<file path="src/rtl/biset_master.sv">
// BiSet bus master: one valid/ready register request -> single-cycle BiSet beat -> registered reply.
// Optional write readback check enabled by defining BISET_MASTER_RDBACK_EN.

package BiSet;
    typedef struct packed {
        logic        en;
        logic        we;
        logic [31:0] addr;
    } biSetCtrl;

    typedef logic [31:0] biSetData;
    typedef logic [31:0] biSetReply;

    function automatic biSetCtrl BiSetCtrlIdle();
        return '0;
    endfunction

    function automatic biSetCtrl BiSetCtrl(input logic [31:0] addr, input logic we);
        biSetCtrl c;
        c.en   = 1'b1;
        c.we   = we;
        c.addr = addr;
        return c;
    endfunction
endpackage

module biset_master #(
    parameter int ADDR_W = 8,
    parameter int CNT_W  = 16
) (
    input  logic              clk_i,
    input  logic              rst_i,
    input  logic              req_valid_i,
    output logic              req_ready_o,
    input  logic              req_we_i,
    input  logic [ADDR_W-1:0] req_addr_i,
    input  logic [31:0]       req_wdata_i,
    output logic              rsp_valid_o,
    input  logic              rsp_ready_i,
    output logic [31:0]       rsp_rdata_o,
    output logic              rsp_err_o,
    output logic [CNT_W-1:0]  txn_cnt_o,
    output BiSet::biSetCtrl   setCtrl_o,
    output BiSet::biSetData   setWrite_o,
    input  BiSet::biSetReply  setReply_i
);

    typedef enum logic [1:0] {
        IDLE,
        ISSUE,
        CAPTURE,
        RESP
    } state_t;

    state_t state_q, state_d;
    logic   accept;
    logic   rsp_hs;

    assign req_ready_o = (state_q == IDLE);
    assign rsp_valid_o = (state_q == RESP);
    assign accept      = (state_q == IDLE) && req_valid_i;
    assign rsp_hs      = (state_q == RESP) && rsp_ready_i;

    always_ff @(posedge clk_i or posedge rst_i) begin
        if (rst_i) begin
            state_q <= IDLE;
        end else begin
            state_q <= state_d;
        end
    end

    always_comb begin
        state_d = state_q;
        case (state_q)
            IDLE:    if (req_valid_i) state_d = ISSUE;
            ISSUE:   state_d = CAPTURE;
            CAPTURE: state_d = RESP;
            RESP:    if (rsp_ready_i) state_d = IDLE;
            default: state_d = IDLE;
        endcase
    end

    // The bus beat is registered at accept, so it is live exactly during ISSUE.
    always_ff @(posedge clk_i or posedge rst_i) begin
        if (rst_i) begin
            setCtrl_o   <= BiSet::BiSetCtrlIdle();
            setWrite_o  <= '0;
            rsp_rdata_o <= '0;
            txn_cnt_o   <= '0;
        end else begin
            setCtrl_o <= accept ? BiSet::BiSetCtrl(32'(req_addr_i), req_we_i)
                                : BiSet::BiSetCtrlIdle();
            if (accept) begin
                setWrite_o <= req_wdata_i;
            end
            if (state_q == CAPTURE) begin
                rsp_rdata_o <= setReply_i;
            end
            if (rsp_hs) begin
                txn_cnt_o <= txn_cnt_o + CNT_W'(1);
            end
        end
    end

`ifdef BISET_MASTER_RDBACK_EN
    logic we_q;
    logic err_q;
    logic err_seen;
    logic mismatch;

    assign mismatch  = we_q && (setReply_i != setWrite_o);
    assign rsp_err_o = err_q;

    always_ff @(posedge clk_i or posedge rst_i) begin
        if (rst_i) begin
            we_q     <= 1'b0;
            err_q    <= 1'b0;
            err_seen <= 1'b0;
        end else begin
            if (accept) begin
                we_q <= req_we_i;
            end
            if (state_q == CAPTURE) begin
                err_q <= mismatch;
                if (mismatch) begin
                    err_seen <= 1'b1;
                end
            end else if (rsp_hs) begin
                err_q <= 1'b0;
            end
        end
    end
`else
    assign rsp_err_o = 1'b0;
`endif

endmodule

</file>
<file path="config.mk">
export PLATFORM = asap7
export DESIGN_NAME = biset_master
export DESIGN_NICKNAME = d
export VERILOG_FILES = /design/src/rtl/biset_master.sv
export SDC_FILE = /design/constraint.sdc
export NUM_CORES = 1
export LEC_CHECK = 0
export ABC_AREA = 1
export BUFFER_PORTS_ARGS = -buffer_cell BUFx2_ASAP7_75t_R
export CORE_MARGIN = 1
export CORE_UTILIZATION = 50
export CORNER = WC
export DETAILED_ROUTE_END_ITERATION = 6
export PLACE_DENSITY = 0.9
export SYNTH_ARGS = -nofsm -noshare
export SYNTH_HDL_FRONTEND = slang
export SYNTH_SLANG_ARGS = --single-unit
</file>
<file path="constraint.sdc">
# times in ps, capacitances in fF
create_clock -name clk_i -period 600 [get_ports clk_i]
set_input_delay 30 -clock clk_i [delete_from_list [all_inputs] [get_ports clk_i]]
set_output_delay 30 -clock clk_i [all_outputs]
set_load 0.5 [all_outputs]
</file>
## Word level (Yosys, flattened, before mapping)

Index checks and enable logic that the tools add are counted.

| word-level totals | value |
|---|---|
| register bits | 116 |
| bits in latches | 0 |
| memory bits (writable) | 0 |
| ROM bits | 0 |
| bits of input ports | 77 |
| output and inout bits | 117 |
| logic and storage cells | 21 |
| memories | 0 |

| cells by class | value |
|---|---|
| add/sub/neg operators | 1 |
| multiply operators | 0 |
| div/mod/pow operators | 0 |
| order comparisons | 0 |
| eq/ne operators | 5 |
| shift-type cells | 0 |
| multiplexer cells | 4 |
| bitwise logic cells | 0 |
| reduce and logical (&&, ||, !) cells | 4 |

Operator list:

| operator | count |
|---|---|
| 34-bit 2-to-1 mux | 1 |
| 16-bit by 1-bit adder with 16-bit output, second input constant | 1 |
| 2-bit case mux with 4 select lines | 1 |
| 2-bit equality test, second input constant | 2 |
| 2-bit 2-to-1 mux | 2 |
| 2-bit by 1-bit equality test with 1-bit output, second input constant | 1 |
| 1-bit logical AND | 2 |
| 2-bit logical NOT | 1 |
| 2-bit by 1-bit inequality test with 1-bit output, second input constant | 1 |
| 2-bit inequality test, second input constant | 1 |
| 2-bit AND reduction | 1 |

## Longest topological paths before layout

Gate-level depths: netlist (run 1).

| logic depth | value |
|---|---|
| depth in word-level cells | 3 |
| depth in mapped cells | 7 |
| depth with buffers taken out | 6 |

## Worst setup path before layout (run 1)

Ideal clock, no wire load.

| path | value |
|---|---|
| kind | reg-to-reg |
| start point | reg txn_cnt_o[0] |
| end point | reg txn_cnt_o[7] |
| setup time | 34.2 ps |
| arrival time | 305.8 ps |
| setup slack | 260.0 ps |
| stages on the path, launching flop included | 6 |
| path buffers | 0 |
| period minus slack after synthesis | 340.0 ps |
| path through | DFFASRHQNx1 NOR2x1 NAND2x1 NOR2x2 AND2x2 XOR2x2 |

| between the ends | value |
|---|---|
| word-level cells in the longest chain between the ends | 1 |

Ends and longest elaborated chain:

| element | line | RTL |
|---|---|---|
| start, declared | 42 | `output logic [CNT_W-1:0] txn_cnt_o,` |
| start signal, assigned | 100 | `txn_cnt_o <= txn_cnt_o + CNT_W'(1);` |
| 16-bit by 1-bit adder with 16-bit output | 100 |  |

No other way between the ends.
A chain may end at the register's enable or synchronous reset.

## Worst setup path in the final report (run 1)

| path | value |
|---|---|
| start point | reg state_q[0] |
| end point | reg setWrite_o[13] |

| between the ends | value |
|---|---|
| word-level cells in the longest chain between the ends | 2 |

Ends and longest elaborated chain:

| element | line | RTL |
|---|---|---|
| start, declared | 55 | `state_t state_q, state_d;` |
| start signal, assigned | 68 | `state_q <= state_d;` |
| 2-bit logical NOT | 61 | `assign accept = (state_q == IDLE) && req_valid_i;` |
| 1-bit logical AND | 61 |  |
| end signal, assigned | 94 | `setWrite_o <= req_wdata_i;` |
| end, declared | 44 | `output BiSet::biSetData setWrite_o,` |

No other way between the ends.

==> results of run 1 <==
cell usage after synthesis (3+ instances only):
| library cell | count |
|---|---|
| AND2x2 | 6 |
| AND3x1 | 42 |
| AO21x1 | 66 |
| BUFx2 | 39 |
| BUFx3 | 4 |
| DFFASRHQNx1 | 92 |
| INVx1 | 99 |
| NAND2x1 | 12 |
| NAND3x1 | 5 |
| NOR2x1 | 52 |
| OA21x2 | 3 |
| XOR2x2 | 10 |
routing by layer:
layer / vias to the layer above / global-route usage [%] / routed length (microns)
M2: 2745 / 23.9 / 489
M1: 1973 / - / -
M7: - / 0 / 0
M4: 128 / 3.02 / 209
M3: 526 / 23.9 / 829
M5: 2 / 5.58 / 107
M6: 0 / 0 / 0
final timing paths:
check | start | to | slack, ps | depth (start not counted)
min in group asynchronous | rst_i | setWrite_o[6] | 21 | 3
hold reg to reg | txn_cnt_o[5] | txn_cnt_o[5] | 99 | 1
setup reg to reg | state_q[0] | setWrite_o[13] | 166 | 4
setup / recovery | state_q[0] | setWrite_o[13] | 166 | 4
max in group asynchronous | rst_i | rsp_rdata_o[29] | 401 | 4
hold / removal | setReply_i[30] | rsp_rdata_o[30] | 7 | 4
metrics by stage:
stage | cell area, sq um | instances
after floorplan | 67.3 | 558
after global placement | 79.0 | 769
after detailed placement | 79.0 | 769
after CTS | 89.8 | 910
after global routing | 90.5 | 920
final | 90.5 | 920
kinds of logic (layout without fill, tap and decap cells):
kind of cell	Yosys count	in the layout	share of synthesized area, %
buffers and inverters	144	424	12.4
and+or+nand+nor	122	122	18.3
DFF	92	92	56.0
AOI/OAI and AO/OA	73	73	10.6
xor gates and xnor gates	10	10	2.58
other	2	117	0.141
flip-flops by register name, summed over array words and instances (netlist names):
name	flops
setWrite_o	32
setCtrl_o	10
rsp_rdata_o	32
state_q	2
txn_cnt_o	16
what timing repair did:
item	4_1_cts	5_1_grt
hold buffers	126	10
hold endpoints to repair	117	10
setup buffers	0	0
layout make-up:
class / count / area (sq um)
timing repair buffer: 309 / 22.6
tap: 82 / 2.39
clock buffer: 14 / 1.52
tie: 117 / 5.12
fill: 522 / 32.6
sequential: 92 / 34.9
multi-input combinational: 205 / 19.5
clock inverter: 1 / 0.0729
inverter: 100 / 4.43
power by group through the flow:
stage	Sequential, W	Clock [W]	Combinational (W)
2_1_floorplan	0.000251	0	0.000181
3_3_place_gp	0.000257	0	0.000252
3_5_place_dp	0.000259	0	0.000258
4_1_cts	0.000255	0.0000791	0.000272
5_1_grt	0.000259	0.0000837	0.000293
6_report	0.000256	0.0000788	0.000278
critical path: cells and delay by family, from the launching register on:
family / cells / cell delay, ps
compound gates: 1 / 41
flops: 1 / 163
buf+inv: 1 / 97
simple gates: 2 / 107
==> out/results.md, run 1 <==
| Quantity | Value | Unit |
|---|---|---|
| Status | completed | - |
| Switching pwr | 0.000212 | W |
| Floorplan Core Area | 123 | sq um |
| Initial DRT Pass Iterations | 4 | - |
| Post-DP HPWL | 1070 | microns |
| Proportion of power drawn by the clock network | 12.9 | % |
| Aggregate global routing overflow | 0 | - |
| Remaining routing DRC violations | 0 | - |
| Hold Crit Class | in -> reg | - |
| Initial core utilization | 50.5 | % |
| Cell internal pwr | 0.000400 | W |
| Switching share of total power | 34.5 | % |
| Most common cell after layout, fill and taps aside | BUFx2 | - |
| Sequential share of power | 41.7 | % |
| Synth area leaders | DFFASRHQNx1 56%, AO21x1 9.3%, NOR2x1 7.3% | - |
| Antenna Diode Count | 0 | - |
| WP data required | 688 | ps |
| Part of the power in combinational logic | 45.4 | % |
| Worst-margin pin slew | 260 | ps |
| Synthesized cell area | 62.2 | sq um |
| Library cell occupying the most area in the post-synthesis netlist | DFFASRHQNx1 | - |
| Die width | 13.2 | microns |
| Count of endpoints failing hold in the final timing report | 0 | - |
| Number of placement rows | 41 | - |
| Clock root cell | BUFx4 | - |
| Setup WS post-layout | 166 | ps |
| Final total power | 0.000613 | W |
| IO Pins | 194 | - |
| Ys Warns | 1 | - |
| Type of element capturing the critical path | register | - |
| Buffers from clock root to sink, at most | 2 | - |
| DIE HEIGHT | 13.2 | microns |
| Iteration-0 DRC count of the detailed router | 188 | - |
| Post-synthesis sequential element count | 92 | - |
| Sequential share of the synthesized area | 56.0 | % |
| Fin Hold WS | 6.61 | ps |
| Clk Latency, worst-skew pair | 94 | ps |
| Maximum single-stage delay on the critical path | 163 | ps |
| Pin count of the biggest net entering global routing | 75 | - |
| Global-route total usage across every layer | 11.5 | % |
| Max FO, Critical Path | 65 | - |
| Number of gates resized after CTS | 0 | - |
| Via count of the first global-routing pass | 5199 | - |
| Overall die area | 173 | sq um |
| Number of distinct standard cells referenced by the synthesized netlist | 22 | - |
| Total length of routed wires | 1640 | microns |
| Maximum vdd drop | 0.00527 | V |
| Total power divided by cell area | 6770 | nW/um^2 |
| Number of H-tree levels | 3 | - |
| TritonCTS clock tree | built | - |
| Max-slew violations | 0 | - |
| Startpoint-to-endpoint class of the critical path | reg -> reg | - |
| Post-detailed-route via-to-cell ratio | 5.84 | - |
| Number of buffers created by CTS | 9 | - |
| Antenna viol nets, final | 0 | - |
| Area share of the largest cell type after synthesis | 56.0 | % |
| Clock-pin slew on the worst setup and hold paths | 38 | ps |
| Wirelength per Cell | 1.78 | microns |
| Final count of negative-setup-slack endpoints | 0 | - |
| Asr flop ratio synth | 100 | % |
| Critical path, cell by cell | AND3x1, BUFx5, NOR2x1, AO21x1 | - |
| Routability cong. | 0.531 | - |
| Data arrival, critical path | 522 | ps |
| TNS Setup | 0 | ps |
| Total of buffers placed on input and output ports | 168 | - |
| Portion of the clock cycle consumed by the worst path in the final layout | 72.4 | % |
| Share of the core filled with cells in the final layout | 73.5 | % |
| Max Fclk | 2.30 | GHz |
| Post-Route Skew | 6.15 | ps |
| Max Cap Violations | 0 | - |
| Net count of the finished layout | 911 | - |
| Most used cells in the layout excluding fill and tap cells | 310 x BUFx2, 98 x INVx1, 92 x DFFASRHQNx1, 92 x TIEHIx1, 66 x AO21x1 | - |
| Total vias in the final route | 5374 | - |
| Rel. slew slack | 18.8 | % |
| Top_reg_cell synth | DFFASRHQNx1 | - |
| Unrepaired setup endpoints after global routing | false | - |
| Fraction of final layout cells sized beyond drive strength 1 | 41.5 | % |
| Cell count after synthesis | 443 | - |
| Area growth from synthesis to layout | 45.5 | % |
| Pre-CTS setup slack | 176 | ps |
| Sinks on Clock Net | 92 | - |
| Final Critical Period | 434 | ps |
| Static Leak | 846 | nW |
| Wire length of the first global-routing pass | 2550 | microns |
| Cell with the biggest individual delay on the critical path | DFFASRHQNx1 | - |
| Startpoint class of the critical path | register | - |
| Average size of a mapped cell | 0.140 | sq um |
Note: power is estimated with default switching activity, not from simulation.
==> inputs of run 2 (changes only) <==
- CORE_UTILIZATION: 50 -> 45
- PLACE_DENSITY: 0.9 -> 0.86
- clock period: 600 -> 360 ps (I/O delays scaled with it)
==> run 2 against run 1 <==
  * The run now ends with setup timing unresolved
  * Clock skew increased by 1.8 ps
  * Utilization fell by 4.1 points
  * Via count grew 4.3%
  * Total power rose by 70%
  * Design area up 4.3%
  * Flip-flop and latch count unchanged
  * Sequential power rose by 63%
  * First-iteration DRC count down 41%
  * Combinational power rose by 79%
  * Non-clock buffer count increased by 45
  * Critical path type unchanged
==> out/results.md, run 2 (synthesis results as in run 1) <==
| Quantity | Value | Unit | Change |
|---|---|---|---|
| Global-route total usage across every layer | 10.8 | % | was 11.5% |
| Maximum vdd drop | 0.00461 | V | was 0.00527 V |
| Antenna viol nets, final | 0 | - | unchanged |
| Final total power | 0.00104 | W | was 0.000613 W |
| Type of element capturing the critical path | register | - | unchanged |
| Startpoint-to-endpoint class of the critical path | reg -> reg | - | unchanged |
| Worst-margin pin slew | 157 | ps | was 260 ps |
| TNS Setup | -1.45 | ps | was 0 ps |
| Max FO, Critical Path | 21 | - | was 65 |
| Final count of negative-setup-slack endpoints | 1 | - | was 0 |
| Floorplan Core Area | 136 | sq um | was 123 sq um |
| Number of H-tree levels | 3 | - | unchanged |
| Number of buffers created by CTS | 9 | - | unchanged |
| DIE HEIGHT | 13.8 | microns | was 13.2 microns |
| Clock-pin slew on the worst setup and hold paths | 40 | ps | was 38 ps |
| Final Critical Period | 361 | ps | was 434 ps |
| Wire length of the first global-routing pass | 2630 | microns | was 2550 microns |
| Sinks on Clock Net | 92 | - | unchanged |
| Net count of the finished layout | 956 | - | was 911 |
| Buffers from clock root to sink, at most | 2 | - | unchanged |
| Die width | 13.8 | microns | was 13.2 microns |
| Post-Route Skew | 7.93 | ps | was 6.15 ps |
| Post-DP HPWL | 1070 | microns | about the same |
| Fin Hold WS | 4.62 | ps | was 6.61 ps |
| Wirelength per Cell | 1.70 | microns | was 1.78 microns |
| Initial core utilization | 45.7 | % | was 50.5% |
| Max-slew violations | 0 | - | unchanged |
| Total of buffers placed on input and output ports | 168 | - | unchanged |
| Data arrival, critical path | 448 | ps | was 522 ps |
| Max Fclk | 2.77 | GHz | was 2.30 GHz |
| Pin count of the biggest net entering global routing | 46 | - | was 75 |
| Total vias in the final route | 5607 | - | was 5374 |
| Startpoint class of the critical path | register | - | unchanged |
| Unrepaired setup endpoints after global routing | true | - | was false |
| Clk Latency, worst-skew pair | 94 | ps | about the same |
| Routability cong. | 0.568 | - | was 0.531 |
| WP data required | 446 | ps | was 688 ps |
| Area after detailed placement | 80.2 | sq um | was 79.0 sq um |
| Remaining routing DRC violations | 0 | - | unchanged |
| Post-detailed-route via-to-cell ratio | 5.79 | - | was 5.84 |
| Iteration-0 DRC count of the detailed router | 110 | - | was 188 |
| Rel. slew slack | 50.8 | % | was 18.8% |
| Hold Crit Class | in -> reg | - | unchanged |
| Overall die area | 189 | sq um | was 173 sq um |
| Static Leak | 909 | nW | was 846 nW |
| Most used cells in the layout excluding fill and tap cells | 347 x BUFx2, 98 x INVx1, 92 x DFFASRHQNx1, 92 x TIEHIx1, 66 x AO21x1 | - | was 310 x BUFx2, 98 x INVx1, 92 x DFFASRHQNx1, 92 x TIEHIx1, 66 x AO21x1 |
| Fraction of final layout cells sized beyond drive strength 1 | 44.5 | % | was 41.5% |
| Portion of the clock cycle consumed by the worst path in the final layout | 100 | % | was 72.4% |
| Final Non-Filler Cells | 969 | - | was 920 |
| TritonCTS clock tree | built | - | unchanged |
| Initial DRT Pass Iterations | 3 | - | was 4 |
| Final design area excluding fillers | 94.4 | sq um | was 90.5 sq um |
| Antenna Diode Count | 0 | - | unchanged |
| Clock root cell | BUFx4 | - | unchanged |
| Count of endpoints failing hold in the final timing report | 0 | - | unchanged |
| Area growth from synthesis to layout | 51.8 | % | was 45.5% |
| Number of filler instances in the final layout | 601 | - | was 522 |
| Total length of routed wires | 1650 | microns | was 1640 microns |
| IO Pins | 194 | - | unchanged |
| Violations in the final reports | setup timing | - |  |
| Registers with the most flip-flops | rsp_rdata_o x32, setWrite_o x32, txn_cnt_o x16 | - | unchanged |
| Max Cap Violations | 0 | - | unchanged |
| Via count of the first global-routing pass | 5513 | - | was 5199 |
| Aggregate global routing overflow | 0 | - | unchanged |
| Most common cell after layout, fill and taps aside | BUFx2 | - | unchanged |
| Setup WS post-layout | -1.45 | ps | was 166 ps |
| Total power divided by cell area | 11100 | nW/um^2 | was 6770 nW/um^2 |
| Number of placed instances with taps included | 782 | - | was 769 |
| Status | finished with violations | - | was completed |
| Number of placement rows | 43 | - | was 41 |
## run 2: cell count changes in the layout (fill, tap and decap cells not counted), sizes merged
cell  previous run  this run
BUF            323       368
## run 2: where the power goes
group	total [W]	internal [W]	switching, W
Combinational	0.000497	0.000265	0.000231
Clock	0.000131	0.0000588	0.0000725
Sequential	0.000417	0.000363	0.0000538
Total	0.00104	0.000687	0.000357
## run 2: final cells by class
| cell class | count | area [sq um] | area share [%] |
|---|---|---|---|
| flip-flops and latches | 92 | 34.9 | 36.9 |
| repair buffers | 354 | 26.3 | 27.9 |
| multi-input cells | 205 | 19.6 | 20.7 |
| tie cells | 117 | 5.12 | 5.42 |
| inverters | 100 | 4.43 | 4.69 |
| well taps | 86 | 2.51 | 2.66 |
| clock buffers | 14 | 1.52 | 1.61 |
| clock inverters | 1 | 0.0729 | 0.0772 |
## run 2: worst paths after layout
check                           depth (start not counted)            end         start  slack, ps
max in group asynchronous                               5   setCtrl_o[4]         rst_i        215
min in group asynchronous                               4  setWrite_o[6]         rst_i         17
worst min register to register                          1   txn_cnt_o[5]  txn_cnt_o[5]        102
worst max-delay path                                    5  setWrite_o[7]    state_q[0]         -1
worst min-delay path                                    4   txn_cnt_o[2]   rsp_ready_i          5
worst max register to register                          5  setWrite_o[7]    state_q[0]         -1
## run 2: metal layers
| layer | wire length (microns) | GRT usage (%) |
|---|---|---|
| M7 | 0 | 0 |
| M6 | 0 | 0 |
| M5 | 138 | 5.99 |
| M4 | 177 | 3.13 |
| M3 | 824 | 22.3 |
| M2 | 508 | 21.6 |
## run 2: per-stage QoR
| stage | utilization (%) | worst slack, ps |
|---|---|---|
| after global placement | 59.0 | 1.52 |
| final | 69.4 | -1.45 |
| after global routing | 69.4 | -12.8 |
| after CTS | 68.8 | -1.40 |
| after detailed placement | 59.0 | -3.37 |
| after floorplan | - | 20.0 |
## run 2: what timing repair did
item | 4_1_cts | 5_1_grt
setup buffers | 2 | 3
hold buffers | 158 | 9
pin swaps | 0 | 4
setup endpoints to repair | 22 | 22
gates resized for setup | 1 | 0
endpoints found under the hold margin | 120 | 9
## run 2: critical path, stage by stage (launching register included)
cell and delay [ps]:
DFFASRHQNx1 101, BUFx6f 42, AND3x1 64, BUFx5 70, NOR2x1 32, AO21x1 40
==> inputs of run 3 (changes only) <==
- REMOVE_ABC_BUFFERS: unset -> 1
==> run 3 against run 2 <==
  * The flow now finishes without violations
  * First-iteration DRC count fell by 7.3%
  * Wire length up 2.9%
  * Non-clock buffer count increased by 31
  * Sequential share of layout area decreased by 0.90 points
  * Design area grew 2.5%
  * Clock skew shrank 1.3 ps
  * Sequential power about the same
  * Via count is 1.3% higher
  * Combinational power grew 3%
  * Critical path depth up 1
  * Critical endpoint is now setWrite_o[15]
  * Largest power group unchanged
  * Highest routed layer unchanged
==> out/results.md, run 3 (synthesis results as in run 1) <==
| Quantity | Value | Unit | Change |
|---|---|---|---|
| Status | completed | - | was finished with violations |
| Critical register-to-register path startpoint | state_q[1] | - | was state_q[0] |
| Die width | 13.8 | microns | unchanged |
| Max Cap Violations | 0 | - | unchanged |
| Number of placed instances with taps included | 787 | - | was 782 |
| Final count of negative-setup-slack endpoints | 0 | - | was 1 |
| Maximum vdd drop | 0.00462 | V | was 0.00461 V |
| Antenna Diode Count | 0 | - | unchanged |
| Max Fclk | 2.81 | GHz | was 2.77 GHz |
| Area growth from synthesis to layout | 55.6 | % | was 51.8% |
| Clock-pin slew on the worst setup and hold paths | 39 | ps | was 40 ps |
| Clock root cell | BUFx4 | - | unchanged |
| Overall die area | 189 | sq um | unchanged |
| Detailed-routed wire length on M4 | 166 | microns | was 177 microns |
| Most prevalent standard cell on the critical path | BUFx6f | - |  |
| R2R cell count | 6 | - | was 5 |
| Net count of the finished layout | 987 | - | was 956 |
| Final Critical Period | 356 | ps | was 361 ps |
| Max-slew violations | 0 | - | unchanged |
| TritonCTS clock tree | built | - | unchanged |
| Total of buffers placed on input and output ports | 168 | - | unchanged |
| Hold Crit Class | in -> async | - | was in -> reg |
| Startpoint class of the critical path | register | - | unchanged |
| Pin count of the biggest net entering global routing | 47 | - | was 46 |
| WP data required | 425 | ps | was 446 ps |
| Fin Hold WS | 9.95 | ps | was 4.62 ps |
| Wirelength per Cell | 1.70 | microns | about the same |
| Routability cong. | 0.546 | - | was 0.568 |
| Iteration-0 DRC count of the detailed router | 102 | - | was 110 |
| Count of endpoints failing hold in the final timing report | 0 | - | unchanged |
| Final design area excluding fillers | 96.8 | sq um | was 94.4 sq um |
| Maximum single-stage delay on the critical path | 118 | ps | was 101 ps |
| Number of placement rows | 43 | - | unchanged |
| Number of buffers created by CTS | 9 | - | unchanged |
| Clk Latency, worst-skew pair | 95 | ps | was 94 ps |
| M3 WL | 902 | microns | was 824 microns |
| Post-detailed-route via-to-cell ratio | 5.68 | - | was 5.79 |
| Type of element capturing the critical path | register | - | unchanged |
| Via count of the first global-routing pass | 5611 | - | was 5513 |
| Startpoint-to-endpoint class of the critical path | reg -> reg | - | unchanged |
| Fraction of final layout cells sized beyond drive strength 1 | 46.5 | % | was 44.5% |
| Critical path, cell by cell | BUFx3, AND3x1, BUFx6f, BUFx6f, NOR2x1, AO21x1 | - | was BUFx6f, AND3x1, BUFx5, NOR2x1, AO21x1 |
| Static Leak | 953 | nW | was 909 nW |
| Global-route total usage across every layer | 10.7 | % | was 10.8% |
| Wire length of the first global-routing pass | 2590 | microns | was 2630 microns |
| Capturing point of the worst reg2reg path | setWrite_o[15] | - | was setWrite_o[7] |
| Max FO, Critical Path | 17 | - | was 21 |
| Most used cells in the layout excluding fill and tap cells | 373 x BUFx2, 97 x INVx1, 92 x DFFASRHQNx1, 92 x TIEHIx1, 66 x AO21x1 | - | was 347 x BUFx2, 98 x INVx1, 92 x DFFASRHQNx1, 92 x TIEHIx1, 66 x AO21x1 |
| Top cell family by delay on the critical path | buffers and inverters | - | unchanged |
| Number of H-tree levels | 3 | - | unchanged |
| Share of the core filled with cells in the final layout | 71.1 | % | was 69.4% |
| Aggregate global routing overflow | 0 | - | unchanged |
| Registers with the most flip-flops | rsp_rdata_o x32, setWrite_o x32, txn_cnt_o x16 | - | unchanged |
| Final Non-Filler Cells | 1000 | - | was 969 |
| Post-Route Skew | 6.63 | ps | was 7.93 ps |
| Remaining routing DRC violations | 0 | - | unchanged |
| Worst-margin pin slew | 165 | ps | was 157 ps |
| Top metal layer carrying routed signals | M5 | - | unchanged |
| CP Buf/Inv Count | 3 | - | was 2 |
| Cell with the biggest individual delay on the critical path | DFFASRHQNx1 | - | unchanged |
| Most common cell after layout, fill and taps aside | BUFx2 | - | unchanged |
| Initial core utilization | 45.7 | % | unchanged |
| Portion of the clock cycle consumed by the worst path in the final layout | 98.8 | % | was 100% |
| DIE HEIGHT | 13.8 | microns | unchanged |
| Register-to-Register Setup Slack | 4 | ps | was -1 ps |
| Total power divided by cell area | 10900 | nW/um^2 | was 11100 nW/um^2 |
| Data arrival, critical path | 420 | ps | was 448 ps |
| Total length of routed wires | 1700 | microns | was 1650 microns |
| Post-DP HPWL | 1080 | microns | was 1070 microns |
| Buffers from clock root to sink, at most | 2 | - | unchanged |
| IO Pins | 194 | - | unchanged |
| Sinks on Clock Net | 92 | - | unchanged |
| Total vias in the final route | 5681 | - | was 5607 |
| Rel. slew slack | 48.4 | % | was 50.8% |
| Area after detailed placement | 80.8 | sq um | was 80.2 sq um |
| Wl on M2 | 493 | microns | was 508 microns |
| Floorplan Core Area | 136 | sq um | unchanged |
| Antenna viol nets, final | 0 | - | unchanged |
| Initial DRT Pass Iterations | 4 | - | was 3 |
-- run 3: tightest hold or removal path: stages --
cell	delay, ps
BUFx2	24
BUFx2	28
BUFx2	31
INVx4	58
-- run 3: worst max-delay path by stage --
stage,startpoint,endpoint,slack [ps],cells after the start
after floorplan,state_q[0],setWrite_o[0],-386,3
after global placement,state_q[1],txn_cnt_o[4],14,6
after detailed placement,state_q[1],txn_cnt_o[4],9,6
after CTS,state_q[0],txn_cnt_o[10],2,7
after global routing,state_q[1],setWrite_o[15],-0.2,6
final,state_q[1],setWrite_o[15],4,6
-- run 3: layout make-up --
cell class                      instances  area, sq um
Tap cell                               86         2.51
Clock buffer                           13         1.21
Sequential cell                        92         34.9
Multi-Input combinational cell        205         19.6
Inverter                              100         4.46
Fill cell                             587         39.2
Tie cell                              117         5.12
Timing Repair Buffer                  385         28.9
Clock inverter                          2        0.146
-- run 3: per-layer routing --
layer,vias up,track usage (%)
M7,-,0
M3,455,23.5
M6,0,0
M4,150,3.89
M2,2951,19.4
M5,0,5.43
M1,2125,-
-- run 3: what timing repair did --
action	in CTS	in global routing
setup buffers	2	3
endpoints found under the hold margin	117	30
pin swaps	0	1
gates resized for setup	1	4
endpoints found under the setup margin	1	6
gates cloned	0	0
hold buffers	163	30
-- run 3: through the flow --
stage	worst slack, ps	TNS, ps	total power (W)
3_5_place_dp	9.16	0	0.000881
4_1_cts	1.94	0	0.00103
2_1_floorplan	-386	-27484	0.000705
6_report	4.47	0	0.00105
3_3_place_gp	14.1	0	0.000870
5_1_grt	-0.179	-0.179	0.00109
-- run 3: power by group --
group / total (W) / internal [W] / switching, W
clock network: 0.000119 / 0.0000455 / 0.0000733
logic: 0.000513 / 0.000278 / 0.000235
registers: 0.000420 / 0.000363 / 0.0000573
total: 0.00105 / 0.000686 / 0.000366
